### src/rtl/event_pkg.sv
// Shared definitions for the DVS event path: event word layout, frame length and TX FSM encodings.
// Used by the event filter and the transmit end.
package event_pkg;

  localparam int EV_FIELD_W = 2;
  localparam int EV_EVENT_W = 4 * EV_FIELD_W;
  localparam int EV_BEATS   = 4;
  localparam int BEAT_W     = 2;

  // Field offsets inside the packed word {x, y, p, t}, x in the MSBs.
  localparam int EV_X_OFS = 3 * EV_FIELD_W;
  localparam int EV_Y_OFS = 2 * EV_FIELD_W;
  localparam int EV_P_OFS = 1 * EV_FIELD_W;
  localparam int EV_T_OFS = 0;

  localparam logic [0:0] ST_IDLE = 1'b0;
  localparam logic [0:0] ST_SEND = 1'b1;

  typedef struct packed {
    logic [EV_FIELD_W-1:0] x;
    logic [EV_FIELD_W-1:0] y;
    logic [EV_FIELD_W-1:0] p;
    logic [EV_FIELD_W-1:0] t;
  } event_t;

  function automatic logic [EV_EVENT_W-1:0] pack_event(input event_t ev);
    return {ev.x, ev.y, ev.p, ev.t};
  endfunction

endpackage

### src/rtl/event_fifo.sv
// Single-clock FIFO with first-word-fall-through read; caller must not push when full
// unless it pops in the same cycle, and must not pop when empty.
module event_fifo #(
  parameter int WIDTH = 8,
  parameter int DEPTH = 4
) (
  input  logic                     clk,
  input  logic                     rst,
  input  logic                     push,
  input  logic                     pop,
  input  logic [WIDTH-1:0]         din,
  output logic [WIDTH-1:0]         dout,
  output logic                     full,
  output logic                     empty,
  output logic [$clog2(DEPTH):0]   level
);

  localparam int AW = $clog2(DEPTH);

  logic [WIDTH-1:0] mem [DEPTH];
  logic [AW-1:0]    wr_ptr;
  logic [AW-1:0]    rd_ptr;
  logic [AW:0]      level_q;

  // Pointers wrap naturally because DEPTH is a power of two.
  always_ff @(posedge clk) begin
    if (rst) begin
      wr_ptr  <= '0;
      rd_ptr  <= '0;
      level_q <= '0;
    end else begin
      if (push) wr_ptr <= wr_ptr + 1'b1;
      if (pop)  rd_ptr <= rd_ptr + 1'b1;
      case ({push, pop})
        2'b10:   level_q <= level_q + 1'b1;
        2'b01:   level_q <= level_q - 1'b1;
        default: level_q <= level_q;
      endcase
    end
  end

  always_ff @(posedge clk) begin
    if (push) mem[wr_ptr] <= din;
  end

  assign dout  = mem[rd_ptr];
  assign full  = (level_q == (AW+1)'(DEPTH));
  assign empty = (level_q == '0);
  assign level = level_q;

endmodule

### src/rtl/event_tx.sv
// Event transmitter: queues {x,y,p,t} events and serializes each as a 4-beat frame
// (x first, tx_sof on x) over a valid/ready link, counting events lost to overflow.
module event_tx
  import event_pkg::*;
#(
  parameter int FIELD_W = EV_FIELD_W,
  parameter int DEPTH   = 4,
  parameter int CNT_W   = 8
) (
  input  logic                       clk,
  input  logic                       rst,
  input  logic                       ev_valid,
  input  logic [FIELD_W-1:0]         ev_x,
  input  logic [FIELD_W-1:0]         ev_y,
  input  logic [FIELD_W-1:0]         ev_p,
  input  logic [FIELD_W-1:0]         ev_t,
  input  logic                       tx_ready,
  output logic                       tx_valid,
  output logic [FIELD_W-1:0]         tx_data,
  output logic                       tx_sof,
  output logic [$clog2(DEPTH):0]     fifo_level,
  output logic [CNT_W-1:0]           drop_cnt
);

  localparam int EVENT_W = 4 * FIELD_W;

  function automatic logic [CNT_W-1:0] sat_inc(input logic [CNT_W-1:0] v);
    return (v == '1) ? v : v + 1'b1;
  endfunction

  logic [0:0]         state_q;
  logic [BEAT_W-1:0]  beat_q;
  logic [EVENT_W-1:0] shift_q;
  logic [CNT_W-1:0]   drop_q;

  logic               fifo_push;
  logic               fifo_pop;
  logic               fifo_full;
  logic               fifo_empty;
  logic [EVENT_W-1:0] fifo_dout;
  logic [EVENT_W-1:0] ev_word;

  logic send;
  logic hs;
  logic last_beat;

  assign ev_word   = {ev_x, ev_y, ev_p, ev_t};
  assign send      = (state_q == ST_SEND);
  assign hs        = send & tx_ready;
  assign last_beat = (beat_q == BEAT_W'(EV_BEATS - 1));

  // Pop when idle, or on the final beat handshake so the next frame follows with no bubble.
  assign fifo_pop  = ~fifo_empty & (~send | (hs & last_beat));
  assign fifo_push = ev_valid & (~fifo_full | fifo_pop);

  event_fifo #(
    .WIDTH (EVENT_W),
    .DEPTH (DEPTH)
  ) u_fifo (
    .clk   (clk),
    .rst   (rst),
    .push  (fifo_push),
    .pop   (fifo_pop),
    .din   (ev_word),
    .dout  (fifo_dout),
    .full  (fifo_full),
    .empty (fifo_empty),
    .level (fifo_level)
  );

  always_ff @(posedge clk) begin
    if (rst) begin
      state_q <= ST_IDLE;
      beat_q  <= '0;
    end else if (fifo_pop) begin
      state_q <= ST_SEND;
      beat_q  <= '0;
    end else if (hs) begin
      if (last_beat) begin
        state_q <= ST_IDLE;
        beat_q  <= '0;
      end else begin
        beat_q  <= beat_q + 1'b1;
      end
    end
  end

  // Data path: no reset, the output is gated by the FSM state.
  always_ff @(posedge clk) begin
    if (fifo_pop) begin
      shift_q <= fifo_dout;
    end else if (hs) begin
      shift_q <= shift_q << FIELD_W;
    end
  end

  always_ff @(posedge clk) begin
    if (rst) begin
      drop_q <= '0;
    end else if (ev_valid & fifo_full & ~fifo_pop) begin
      drop_q <= sat_inc(drop_q);
    end
  end

  assign tx_valid = send;
  assign tx_sof   = send & (beat_q == '0);
  assign tx_data  = send ? shift_q[EVENT_W-1 -: FIELD_W] : '0;
  assign drop_cnt = drop_q;

endmodule

### config.mk
export PLATFORM = asap7
export DESIGN_NAME = event_tx
export DESIGN_NICKNAME = d
export VERILOG_FILES = /design/src/rtl/event_pkg.sv /design/src/rtl/event_fifo.sv /design/src/rtl/event_tx.sv
export SDC_FILE = /design/constraint.sdc
export NUM_CORES = 1
export LEC_CHECK = 0
export ABC_AREA = 1
export BUFFER_PORTS_ARGS = -buffer_cell BUFx3_ASAP7_75t_R
export CAP_MARGIN = 20
export CORE_ASPECT_RATIO = 0.6
export CORE_MARGIN = 1
export CORE_UTILIZATION = 40
export CORNER = TC
export CTS_BUF_LIST = BUFx8_ASAP7_75t_R
export CTS_CLUSTER_SIZE = 20
export DETAILED_ROUTE_END_ITERATION = 12
export RECOVER_POWER = 50
export SYNTH_ARGS = -nofsm -noshare
export SYNTH_HDL_FRONTEND = slang
export SYNTH_SLANG_ARGS = --single-unit
### constraint.sdc
# times in ps, capacitances in fF
create_clock -name clk -period 279 [get_ports clk]
set_clock_uncertainty 10 [all_clocks]
set_input_delay 27.9 -clock clk [delete_from_list [all_inputs] [get_ports clk]]
set_output_delay 27.9 -clock clk [all_outputs]
set_load 0.5 [all_outputs]
Word level (Yosys, flattened, before mapping)
Memories as Yosys holds them, arrays and structs flattened. A register that Yosys moved wholly into a read port is not among the register bits.
Cells that the tools add are included.

cells by class
  $add $sub $neg = 6
  $mul = 0
  divide/modulo/power cells = 0
  $lt $le $gt $ge = 0
  equality and inequality tests = 5
  shift operators = 0
  mux-type cells = 12
  bitwise operators = 14
  reduce and logical (&&, ||, !) cells = 8

operators by type and width
  kind                                                 count
  two-way mux 8 bit                                    2
  adder 8 x 1 -> 8 bit, second input constant          1
  equality test 8 bit, second input constant           1
  two-way mux 2 bit                                    4
  bitwise AND 1 bit                                    7
  adder 2 x 1 -> 2 bit, second input constant          3
  one-hot mux 3 bit (2 select lines)                   1
  nonzero test 2 bit                                   3
  two-way mux 1 bit                                    5
  NOT 1 bit                                            5
  equality test 2 bit, second input constant           2
  AND reduction 2 bit                                  2
  adder 3 x 1 -> 3 bit, second input constant          1
  equality test 3 bit, second input constant           1
  zero test 3 bit                                      1
  subtractor 3 x 1 -> 3 bit, second input constant     1
  equality test 2 x 1 -> 1 bit, second input constant  1
  zero test 2 bit                                      1
  OR 1 bit                                             2
  OR reduction 2 bit                                   1

word-level totals
  register bits after elaboration = 26
  bits in latches = 0
  bits in writable memories = 32
  memory bits (read-only) = 0
  memories = 1

memory list
  memory      words  bits a word  read ports  clocked after Yosys merged registers in  wr ports  RTL line          RTL
  u_fifo.mem  4      8            1           1                                        1         event_fifo.sv:20  logic [WIDTH-1:0] mem [DEPTH];

Logic depth before layout (Yosys ltp)
Gate-level depths: netlist of run 1.

  depth after elaboration = 8
  depth in mapped cells = 8

Modules after synthesis
A second synthesis of run 1 with hierarchy kept.

second synthesis, totals
  cells, all modules = 324
  area, all modules = 41.815 µm²

modules (own cells, without submodules)
  module      instances  cells an instance  area each (µm²)  seq. area each (µm²)
  event_fifo  1          202                26.754           11.956
  event_tx    1          122                15.061           5.540

Least setup slack after synthesis of run 1
No wires, ideal clock.

  kind = reg2reg
  from = register beat_q[1]
  to = memory u_fifo.mem[3][7]
  data arrival time = 246.2 ps
  required time = 263.3 ps
  setup slack = 17.2 ps
  cell stages (with the launch flop) = 9
  path buffers = 2
  clock period less this slack = 261.8 ps
  cell sequence = DFFHQNx1 -> NOR2x1 -> AOI21x1 -> AOI21x1 -> AND3x1 -> BUFx6f -> BUFx12f -> NOR2x1 -> AO21x2

between the ends
  word-level cells in the longest chain between the ends = 8

ends and longest elaborated chain
  what                                     RTL line          RTL
  from (decl)                              event_tx.sv:32    logic [BEAT_W-1:0] beat_q;
  from (signal assigned)                   event_tx.sv:83    beat_q <= beat_q + 1'b1;
  equality test 2 bit                      event_tx.sv:50    assign last_beat = (beat_q == BEAT_W'(EV_BEATS - 1));
  bitwise AND 1 bit                        event_tx.sv:53    assign fifo_pop = ~fifo_empty & (~send | (hs & last_beat));
  OR 1 bit                                 event_tx.sv:53
  bitwise AND 1 bit                        event_tx.sv:53
  OR 1 bit                                 event_tx.sv:54    assign fifo_push = ev_valid & (~fifo_full | fifo_pop);
  bitwise AND 1 bit                        event_tx.sv:54
  two-way mux 1 bit                        event_fifo.sv:43  if (push) mem[wr_ptr] <= din;
  two-way mux 1 bit (not written as such)  event_fifo.sv:43
  to (decl)                                event_fifo.sv:20

Every way passes these cells.

Worst setup path in the final report of run 1
  from = register u_fifo.level_q[2] (netlist: u_fifo.level[2])
  to = register u_fifo.level_q[2] (netlist: u_fifo.level[2])

between the ends
  word-level cells in the longest chain between the ends = 7
  elaborated cells on any way between the ends = 13

ends and longest elaborated chain
  what                                                                             RTL line          RTL
  from (decl)                                                                      event_fifo.sv:23  logic [AW:0] level_q;
  from (signal assigned)                                                           event_fifo.sv:35  2'b10: level_q <= level_q + 1'b1;
  from (signal assigned)                                                           event_fifo.sv:36  2'b01: level_q <= level_q - 1'b1;
  from (signal assigned)                                                           event_fifo.sv:37  default: level_q <= level_q;
  zero test 3 bit                                                                  event_fifo.sv:48  assign empty = (level_q == '0);
  NOT 1 bit                                                                        event_tx.sv:53
  bitwise AND 1 bit                                                                event_tx.sv:53
  OR 1 bit                                                                         event_tx.sv:54
  bitwise AND 1 bit                                                                event_tx.sv:54
  equality test 2 x 1 -> 1 bit / equality test 2 bit (equally long branches)       event_fifo.sv:34  case ({push, pop})
  one-hot mux 3 bit (2 select lines) / nonzero test 2 bit (equally long branches)  --

Several ways; a longest one is shown, not always the timed one.
A chain may end at the register's enable or synchronous reset.

==> results of run 1 <==
==> sequential cells by signal, summed over array words and instances (netlist names), named ones only <==
| signal | flops |
|---|---|
| beat_q | 2 |
| drop_cnt | 8 |
| shift_q | 8 |
| tx_valid | 1 |
| u_fifo.level | 3 |
| u_fifo.mem | 32 |
| u_fifo.rd_ptr | 2 |
| u_fifo.wr_ptr | 2 |
==> power by group through the flow <==
stage	Clock, mW	Combinational [mW]	Sequential (mW)
after floorplan	0	0.443	0.504
after global placement	0	0.508	0.512
after detailed placement	0	0.512	0.511
after CTS	0.243	0.516	0.504
after global routing	0.252	0.535	0.509
final	0.239	0.508	0.503
==> worst paths after layout <==
kind                                startpoint                            to  depth (start not counted)
hold reg to reg       shift_q[1]$_SDFFCE_PN0P_      shift_q[1]$_SDFFCE_PN0P_                          1
hold / removal                             rst      drop_cnt[6]$_SDFFE_PP0P_                          3
setup reg to reg  u_fifo.level[2]$_SDFFE_PP0P_  u_fifo.level[2]$_SDFFE_PP0P_                          7
setup / recovery  u_fifo.level[2]$_SDFFE_PP0P_  u_fifo.level[2]$_SDFFE_PP0P_                          7
==> cell usage after synthesis <==
| cell type | n |
|---|---|
| OA21x2 | 6 |
| INVx4 | 1 |
| BUFx12f | 4 |
| AO21x2 | 7 |
| OR3x1 | 1 |
| OAI22x1 | 3 |
| AND3x2 | 1 |
| AND3x1 | 11 |
| NOR3x1 | 3 |
| BUFx6f | 5 |
| AOI21x1 | 12 |
| BUFx2 | 8 |
| BUFx3 | 1 |
| NAND3x1 | 1 |
| NOR2x1 | 62 |
| AO21x1 | 76 |
| OAI21x1 | 8 |
| INVx2 | 4 |
| AND2x2 | 5 |
| AND4x1 | 1 |
| NAND2x1 | 11 |
| INVx1 | 19 |
| DFFHQNx1 | 60 |
| XOR2x2 | 4 |
==> layout by cell type (no fill, tap or decap), drive strengths merged, types with 3 or more instances in the layout <==
cell type and n:
INV 28, XOR2 4, NOR2 62, AOI21 12, OAI22 3, AND2 5
BUF 62, AND3 12, OA21 6, AO21 83, DFFHQN 60, NAND2 11
NOR3 3, OAI21 8
==> worst max-delay path, delay by kind of cell, from the launching register on <==
| family | cells | cell delay [ps] |
|---|---|---|
| AND/OR/NAND/NOR | 4 | 79 |
| AO/OA/AOI/OAI | 1 | 28 |
| flip-flops | 1 | 75 |
| buffers and inverters | 1 | 13 |
| XOR/XNOR | 1 | 50 |
==> routing by layer <==
| layer | vias to the layer above | share of wire [%] | wire length [um] | GRT usage (%) |
|---|---|---|---|---|
| M1 | 1123 | - | - | - |
| M2 | 1402 | 51 | 355 | 16.2 |
| M3 | 96 | 39 | 276 | 9.47 |
| M4 | 23 | 7.0 | 49 | 2.79 |
| M5 | 0 | 2.8 | 20 | 1.97 |
| M6 | 0 | 0 | 0 | 0 |
| M7 | - | 0 | 0 | 0 |
==> per-stage QoR <==
step	area, um2	utilization (%)
3_5_place_dp	44.3	44.8
3_3_place_gp	44.3	44.8
2_1_floorplan	41.2	-
6_report	47.0	47.6
4_1_cts	47.2	47.8
5_1_grt	47.0	47.6
==> cell type report <==
| cell class | instances | area [um2] | area share [%] |
|---|---|---|---|
| timing repair buffer | 50 | 4.36 | 9.28 |
| inverter | 24 | 1.09 | 2.33 |
| sequential | 60 | 17.5 | 37.2 |
| clock buffer | 12 | 2.10 | 4.47 |
| multi-input combinational | 212 | 20.1 | 42.8 |
| clock inverter | 4 | 0.190 | 0.403 |
| tap | 56 | 1.63 | 3.48 |
==> cells by family (layout without fill, tap and decap cells) <==
family                 Yosys count  in the layout  synth area share (%)
AO/OA/AOI/OAI                  112            112                  26.1
XOR/XNOR                         4              4                  1.56
buffers and inverters           42             90                  8.74
flip-flops                      60             60                  42.5
AND/OR/NAND/NOR                 96             96                  21.2
==> flow_summary.ini, run 1 <==
[worst_setup_path]
rrSetupSlack_ps = 11
startpoint_type = flip-flop
crit_path_end_kind = flip-flop
cp_cell_sequence = INVx4 > AND3x2 > AOI21x1 > XOR2x2 > NAND2x1 > AND2x2 > NOR2x1
max_stage_delay_ps = 75
crit_required_ps = 309
cp.arrival_ps = 298
slowest_stage = DFFHQNx1
worstPathMaxFanout = 8
path_class = reg2reg

[die]
ioPinCount = 27
die_area_um2 = 149
die_width_um = 15.1
rows = 28
core_area_um2 = 98.8
die_h_um = 9.86
start_util_pct = 41.7

[pwr]
finalPower_mw = 1.25
power_leakage_nw = 40.4
pwr-share-clk_pct = 19.1
power_switching_share_pct = 33.2
internal_power_mw = 0.835
peakVddDrop_uv = 6960
p_comb_share_pct = 40.6
pwr-share-seq_pct = 40.3
p_sw_mw = 0.415
power_density_mw_per_mm2 = 26600

[routing]
route.detailed.drc = 0
wirelength_um = 702
routedWlPerCell_um = 1.68
vias_per_cell = 6.33
drtAntennaViolNets = 0
drt_iter0_drc = 70
first_pass_iters = 3
vias = 2644

[logic_synthesis]
synth_top_area_share_pct = 42.5
syn_inst = 314
ys_ff_latch = 60
synth.area.top_cells = DFFHQNx1 (42%), AO21x1 (16%), NOR2x1 (13%)
syn-cell-area_um2 = 41.2
syn-num-nets = 326
ys_seq_area_share_pct = 42.5
synth_warnings = 1
yosysTopAreaCell = DFFHQNx1
synth.distinct_cells = 24
avgSynthCellArea_um2 = 0.131

[placement]
dp.cells = 393
pre_cts_ws_ps = 7.05
gp_congestion = 0.552
dp_hpwl_um = 507
port_buffers = 26

[finish]
area_delta_synth_final_pct = 14.0
instances_no_fill = 418
fillers = 513
nets = 369
drive_gt1_share_pct = 24.0
antenna_cells = 0

[global_route]
grt_pass1_wl_um = 1160
grt_max_degree = 18
track_usage_pct = 6.16
grt_pass1_vias = 2443
gr-total-overflow = 0

[sta]
holdWs_ps = 5.30
finalHoldViolations = 0
max_freq_mhz = 3730
tightest_slew_ps = 118
final_max_slew_viol_count = 0
min_period_ps = 268
maxSlewHeadroom_pct = 63.1
rsz0062_at_grt = no
min_period_over_period_pct = 96.1
setup_viol = 0
tns_ps = 0
worst_slack_ps = 10.9

[clock_network]
htreeDepth = 3
cts.sinks = 60
clk-insertion-delay-late_ps = 51
cts_tree = done
cts_setup_buffers = 0
clk_path_buf_depth = 2
holdBufCountCts = 9
clkTransAtPathRegs_ps = 13
cts_buffers = 9
postCtsResizedCells = 0
clock-root-buffer = BUFx8

[run_status]
outcome = complete, no violations

[job]
maxCapViolCount = 0

[min_path]
hp-class = in2reg
Power figures use the tool's default switching activity.
==> inputs of run 2 (changes only) <==
--- a/config.mk
+++ b/config.mk
@@ -12,7 +12,6 @@
 export CORE_MARGIN = 1
 export CORE_UTILIZATION = 40
 export CORNER = TC
-export CTS_BUF_LIST = BUFx8_ASAP7_75t_R
 export CTS_CLUSTER_SIZE = 20
 export DETAILED_ROUTE_END_ITERATION = 12
 export RECOVER_POWER = 50
==> run 2 against run 1 <==
- core utilization is 0.16 points higher
- final cell count is 2.4% higher
- register-to-register slack worse by 2 ps
- global-route usage is 0.12 points higher
- hold slack better by 0.85 ps
- worst setup slack worse by 1.7 ps
- critical path depth stayed put
==> flow_summary.ini, run 2 (synthesis results as in run 1) <==
[pwr]
pwr-share-seq_pct = 41.5
internal_power_mw = 0.791
pwr-share-clk_pct = 15.9
power_switching_share_pct = 34.3
p_comb_share_pct = 42.5
power_leakage_nw = 40.1
finalPower_mw = 1.20
peakVddDrop_uv = 6850
p_sw_mw = 0.414
power_density_mw_per_mm2 = 25600

[global_route]
grt_pass1_vias = 2506
grtUsagem4_pct = 3.27
grt_max_degree = 18
track_usage_pct = 6.28
grtUsagem2_pct = 16.4
grtUsagem3_pct = 9.49
gr-total-overflow = 0
busiest_layer = M2
grt_pass1_wl_um = 1170

[placement]
port_buffers = 26
dp_hpwl_um = 507
dp.cells = 393
gp_congestion = 0.552

[job]
maxCapViolCount = 0

[routing]
drtAntennaViolNets = 0
vias = 2725
first_pass_iters = 3
drt_iter0_drc = 67
route.detailed.drc = 0
vias_per_cell = 6.37
routedWlPerCell_um = 1.67
wirelength_um = 714

[worst_setup_path]
path_class = reg2reg
reg2reg_from = u_fifo.level[2]$_SDFFE_PP0P_
startpoint_type = flip-flop
rrSetupSlack_ps = 9
r2r_cells = 7
crit_required_ps = 319
cp.arrival_ps = 310
crit_path_end_kind = flip-flop
worstPathMaxFanout = 8
r2r_end = u_fifo.level[2]$_SDFFE_PP0P_

[clock_network]
htreeDepth = 3
clock-root-buffer = BUFx4
cts_tree = done
cts_setup_buffers = 0
postCtsResizedCells = 0
cts_buffers = 9
clk_path_buf_depth = 2
clk-insertion-delay-late_ps = 61
clkTransAtPathRegs_ps = 20
cts.sinks = 60

[sta]
tns_ps = 0
rsz0062_at_grt = no
min_period_over_period_pct = 96.7
finalHoldViolations = 0
tightest_slew_ps = 118
setup_viol = 0
min_period_ps = 270
max_freq_mhz = 3710
holdWs_ps = 6.15
maxSlewHeadroom_pct = 63.1
final_max_slew_viol_count = 0

[die]
die_h_um = 9.86
rows = 28
ioPinCount = 27
start_util_pct = 41.7
die_area_um2 = 149
core_area_um2 = 98.8
die_width_um = 15.1

[finish]
fillers = 509
nets = 379
instances_no_fill = 428
largest_register = u_fifo.mem
area_delta_synth_final_pct = 14.4
final_common_cell = AO21x1
antenna_cells = 0
post-route-util_pct = 47.7
mostFrequentLayoutCells = AO21x1 (76), NOR2x1 (62), DFFHQNx1 (60)
drive_gt1_share_pct = 26.9
largest_register_ffs = 32

[min_path]
min_to = drop_cnt[3]$_SDFFE_PP0P_
whs_path_depth = 4
hp-class = in2reg
worstHoldStart = rst

[run_status]
outcome = complete, no violations
run 2: power by group through the flow:
stage          Combinational, mW  Clock [mW]  Sequential, mW
2_1_floorplan              0.443           0           0.504
3_3_place_gp               0.508           0           0.512
3_5_place_dp               0.512           0           0.511
4_1_cts                    0.518       0.195           0.501
5_1_grt                    0.540       0.203           0.506
6_report                   0.512       0.192           0.500
run 2: metal layers:
metal	routed length (um)	up-vias	part of all wire, %
M2	360	1453	50
M6	0	0	0
M1	-	1143	-
M7	0	-	0
M3	278	102	39
M5	19	0	2.7
M4	57	27	8.0
run 2: layout make-up:
cell class,count,area [um2],area share (%)
Inverter,24,1.09,2.32
Timing Repair Buffer,60,5.12,10.9
Sequential cell,60,17.5,37.1
Multi-Input combinational cell,212,20.1,42.7
Tap cell,56,1.63,3.46
Clock buffer,16,1.69,3.59
run 2: worst max path at each step:
| stage | startpoint | to | cells after the start |
|---|---|---|---|
| after floorplan | beat_q[1]$_SDFFE_PP0P_ | u_fifo.mem[3][7]$_DFFE_PP_ | 8 |
| after global placement | u_fifo.level[2]$_SDFFE_PP0P_ | u_fifo.level[2]$_SDFFE_PP0P_ | 7 |
| after detailed placement | u_fifo.level[2]$_SDFFE_PP0P_ | u_fifo.level[2]$_SDFFE_PP0P_ | 7 |
| after CTS | u_fifo.level[2]$_SDFFE_PP0P_ | u_fifo.level[2]$_SDFFE_PP0P_ | 7 |
| after global routing | u_fifo.level[2]$_SDFFE_PP0P_ | u_fifo.level[2]$_SDFFE_PP0P_ | 7 |
| final | u_fifo.level[2]$_SDFFE_PP0P_ | u_fifo.level[2]$_SDFFE_PP0P_ | 7 |
run 2: metrics by stage:
step                setup slack (ps)  area, um2
detailed placement              7.05       44.3
CTS                             11.0       47.3
floorplan                       17.2       41.2
global placement                10.1       44.3
global route                    3.33       47.1
finish                          9.12       47.1
run 2: what timing repair did:
item,in CTS,in global routing
endpoints found under the setup margin,0,0
hold buffers,19,0
endpoints found under the hold margin,43,0
run 2: worst max-delay path, cell delays in order (launching register included):
cell      delay, ps
DFFHQNx1         77
INVx4            14
AND3x2           32
AOI21x1          28
XOR2x2           50
NAND2x1          15
AND2x2           22
NOR2x1           11
==> inputs of run 3 (changes only) <==
--- a/config.mk
+++ b/config.mk
@@ -14,6 +14,7 @@
 export CORNER = TC
 export CTS_CLUSTER_SIZE = 20
 export DETAILED_ROUTE_END_ITERATION = 12
+export MAX_ROUTING_LAYER = M5
 export RECOVER_POWER = 50
 export SYNTH_ARGS = -nofsm -noshare
 export SYNTH_HDL_FRONTEND = slang
==> run 3 against run 2 <==
- worst setup slack improved by 1.1 ps
- sequential share of layout area shrank 0.34 points
- hold slack worse by 2.9 ps
- critical path depth stayed put
- count of clock-buffer cells in the layout fell by 1
- power is 3.4% higher
- die area stayed put
- via count increased by 0.22%
- critical endpoint unchanged
==> flow_summary.ini, run 3 (synthesis results as in run 1) <==
[min_path]
worstHoldStart = rst
hp-class = in2reg
min_to = drop_cnt[4]$_SDFFE_PP0P_
whs_path_depth = 4

[clock_network]
cts_buffers = 9
cts.sinks = 60
clkTransAtPathRegs_ps = 22
clk-insertion-delay-late_ps = 62
clk_path_buf_depth = 2
cts_tree = done
clock-root-buffer = BUFx4
htreeDepth = 3
postCtsResizedCells = 0

[sta]
worst_slack_ps = 10.2
tightest_slew_ps = 121
min_period_over_period_pct = 96.4
finalHoldViolations = 0
min_period_ps = 269
setup_viol = 0
maxSlewHeadroom_pct = 62.3
tns_ps = 0
final_max_slew_viol_count = 0
rsz0062_at_grt = no
max_freq_mhz = 3720

[placement]
gp_congestion = 0.587
pre_cts_ws_ps = 7.32
port_buffers = 26
dp_hpwl_um = 503
placed_area_um2 = 44.3

[pwr]
power_switching_share_pct = 33.5
power_leakage_nw = 40.9
p_sw_mw = 0.418
pwr-share-seq_pct = 40.1
pwr-share-clk_pct = 18.8
internal_power_mw = 0.828
p_comb_share_pct = 41.0
peakVddDrop_uv = 5970
power_density_mw_per_mm2 = 26200

[worst_setup_path]
rrSetupSlack_ps = 10
cp.arrival_ps = 310
startpoint_type = flip-flop
slowest_stage = DFFHQNx1
worstPathMaxFanout = 8
reg2reg_from = u_fifo.level[2]$_SDFFE_PP0P_
r2r_end = u_fifo.level[2]$_SDFFE_PP0P_
crit_path_end_kind = flip-flop
r2r_cells = 7
max_stage_delay_ps = 77
cp_cell_sequence = INVx4 > AND3x2 > AOI21x1 > XOR2x2 > NAND2x1 > AND2x2 > NOR2x1
crit_buf_inv = 1
crit_required_ps = 320
crit_family = simple AND/OR/NAND/NOR gates
path_class = reg2reg

[die]
start_util_pct = 41.7
die_area_um2 = 149
ioPinCount = 27
core_area_um2 = 98.8
die_h_um = 9.86
rows = 28
die_width_um = 15.1

[job]
maxCapViolCount = 0

[finish]
area_delta_synth_final_pct = 15.5
antenna_cells = 0
mostFrequentLayoutCells = AO21x1 (76), NOR2x1 (62), DFFHQNx1 (60)
drive_gt1_share_pct = 26.9
final_common_cell = AO21x1
post-route-util_pct = 48.2
largest_register_ffs = 32
largest_register = u_fifo.mem
design_area_um2 = 47.6
nets = 379

[global_route]
grt_pass1_vias = 2472
gr-total-overflow = 0
grt_pass1_wl_um = 1180
track_usage_pct = 8.22
grt_max_degree = 18

[routing]
route.detailed.drc = 0
wirelength_um = 709
drtAntennaViolNets = 0
vias_per_cell = 6.38
first_pass_iters = 2
routedWlPerCell_um = 1.66
vias = 2731
drt_iter0_drc = 69

[run_status]
outcome = complete, no violations
[run 3: worst max-delay path by stage]
stage | cells after the start | end | start
3_3_place_gp | 7 | u_fifo.level[2]$_SDFFE_PP0P_ | u_fifo.level[2]$_SDFFE_PP0P_
2_1_floorplan | 8 | u_fifo.mem[3][7]$_DFFE_PP_ | beat_q[1]$_SDFFE_PP0P_
4_1_cts | 7 | u_fifo.level[2]$_SDFFE_PP0P_ | u_fifo.level[2]$_SDFFE_PP0P_
3_5_place_dp | 7 | u_fifo.level[2]$_SDFFE_PP0P_ | u_fifo.level[2]$_SDFFE_PP0P_
5_1_grt | 7 | u_fifo.level[2]$_SDFFE_PP0P_ | u_fifo.level[2]$_SDFFE_PP0P_
6_report | 7 | u_fifo.level[2]$_SDFFE_PP0P_ | u_fifo.level[2]$_SDFFE_PP0P_
[run 3: stage by stage]
stage	cells	total power, mW	hold WS, ps
6_report	428	1.25	3.21
5_1_grt	428	1.29	1.13
4_1_cts	428	1.26	1.77
3_5_place_dp	393	1.02	42.0
3_3_place_gp	393	1.02	41.4
2_1_floorplan	314	0.946	26.1
[run 3: worst reg2reg max path, stage delays in order (launching register included)]
cell and delay, ps:
DFFHQNx1 77, INVx4 14, AND3x2 32, AOI21x1 28, XOR2x2 50, NAND2x1 15, AND2x2 23, NOR2x1 11
[run 3: timing repair]
| action | 4_1_cts | 5_1_grt |
|---|---|---|
| setup buffers | 0 | 0 |
| endpoints found under the hold margin | 43 | 0 |
| hold buffers | 19 | 0 |
[run 3: routing by layer]
layer / up-vias / part of all wire [%] / global-route usage [%] / wire length (um)
M1: 1143 / - / - / -
M2: 1444 / 50 / 16.5 / 352
M3: 117 / 40 / 9.78 / 283
M4: 27 / 7.9 / 3.19 / 56
M5: 0 / 2.3 / 1.85 / 16
M6: 0 / 0 / - / 0
M7: - / 0 / - / 0
[run 3: final cells by class]
cell class                      instances  area, um2
Clock buffer                           15       2.07
Clock inverter                          1     0.0729
Fill cell                             535       51.2
Inverter                               24       1.09
Multi-Input combinational cell        212       20.1
Sequential cell                        60       17.5
Tap cell                               56       1.63
Timing Repair Buffer                   60       5.10
[run 3: power groups by stage]
| stage | Sequential (mW) | Combinational [mW] | Clock [mW] |
|---|---|---|---|
| 2_1_floorplan | 0.504 | 0.443 | 0 |
| 3_3_place_gp | 0.512 | 0.508 | 0 |
| 3_5_place_dp | 0.511 | 0.513 | 0 |
| 4_1_cts | 0.500 | 0.518 | 0.239 |
| 5_1_grt | 0.507 | 0.537 | 0.247 |
| 6_report | 0.500 | 0.511 | 0.234 |
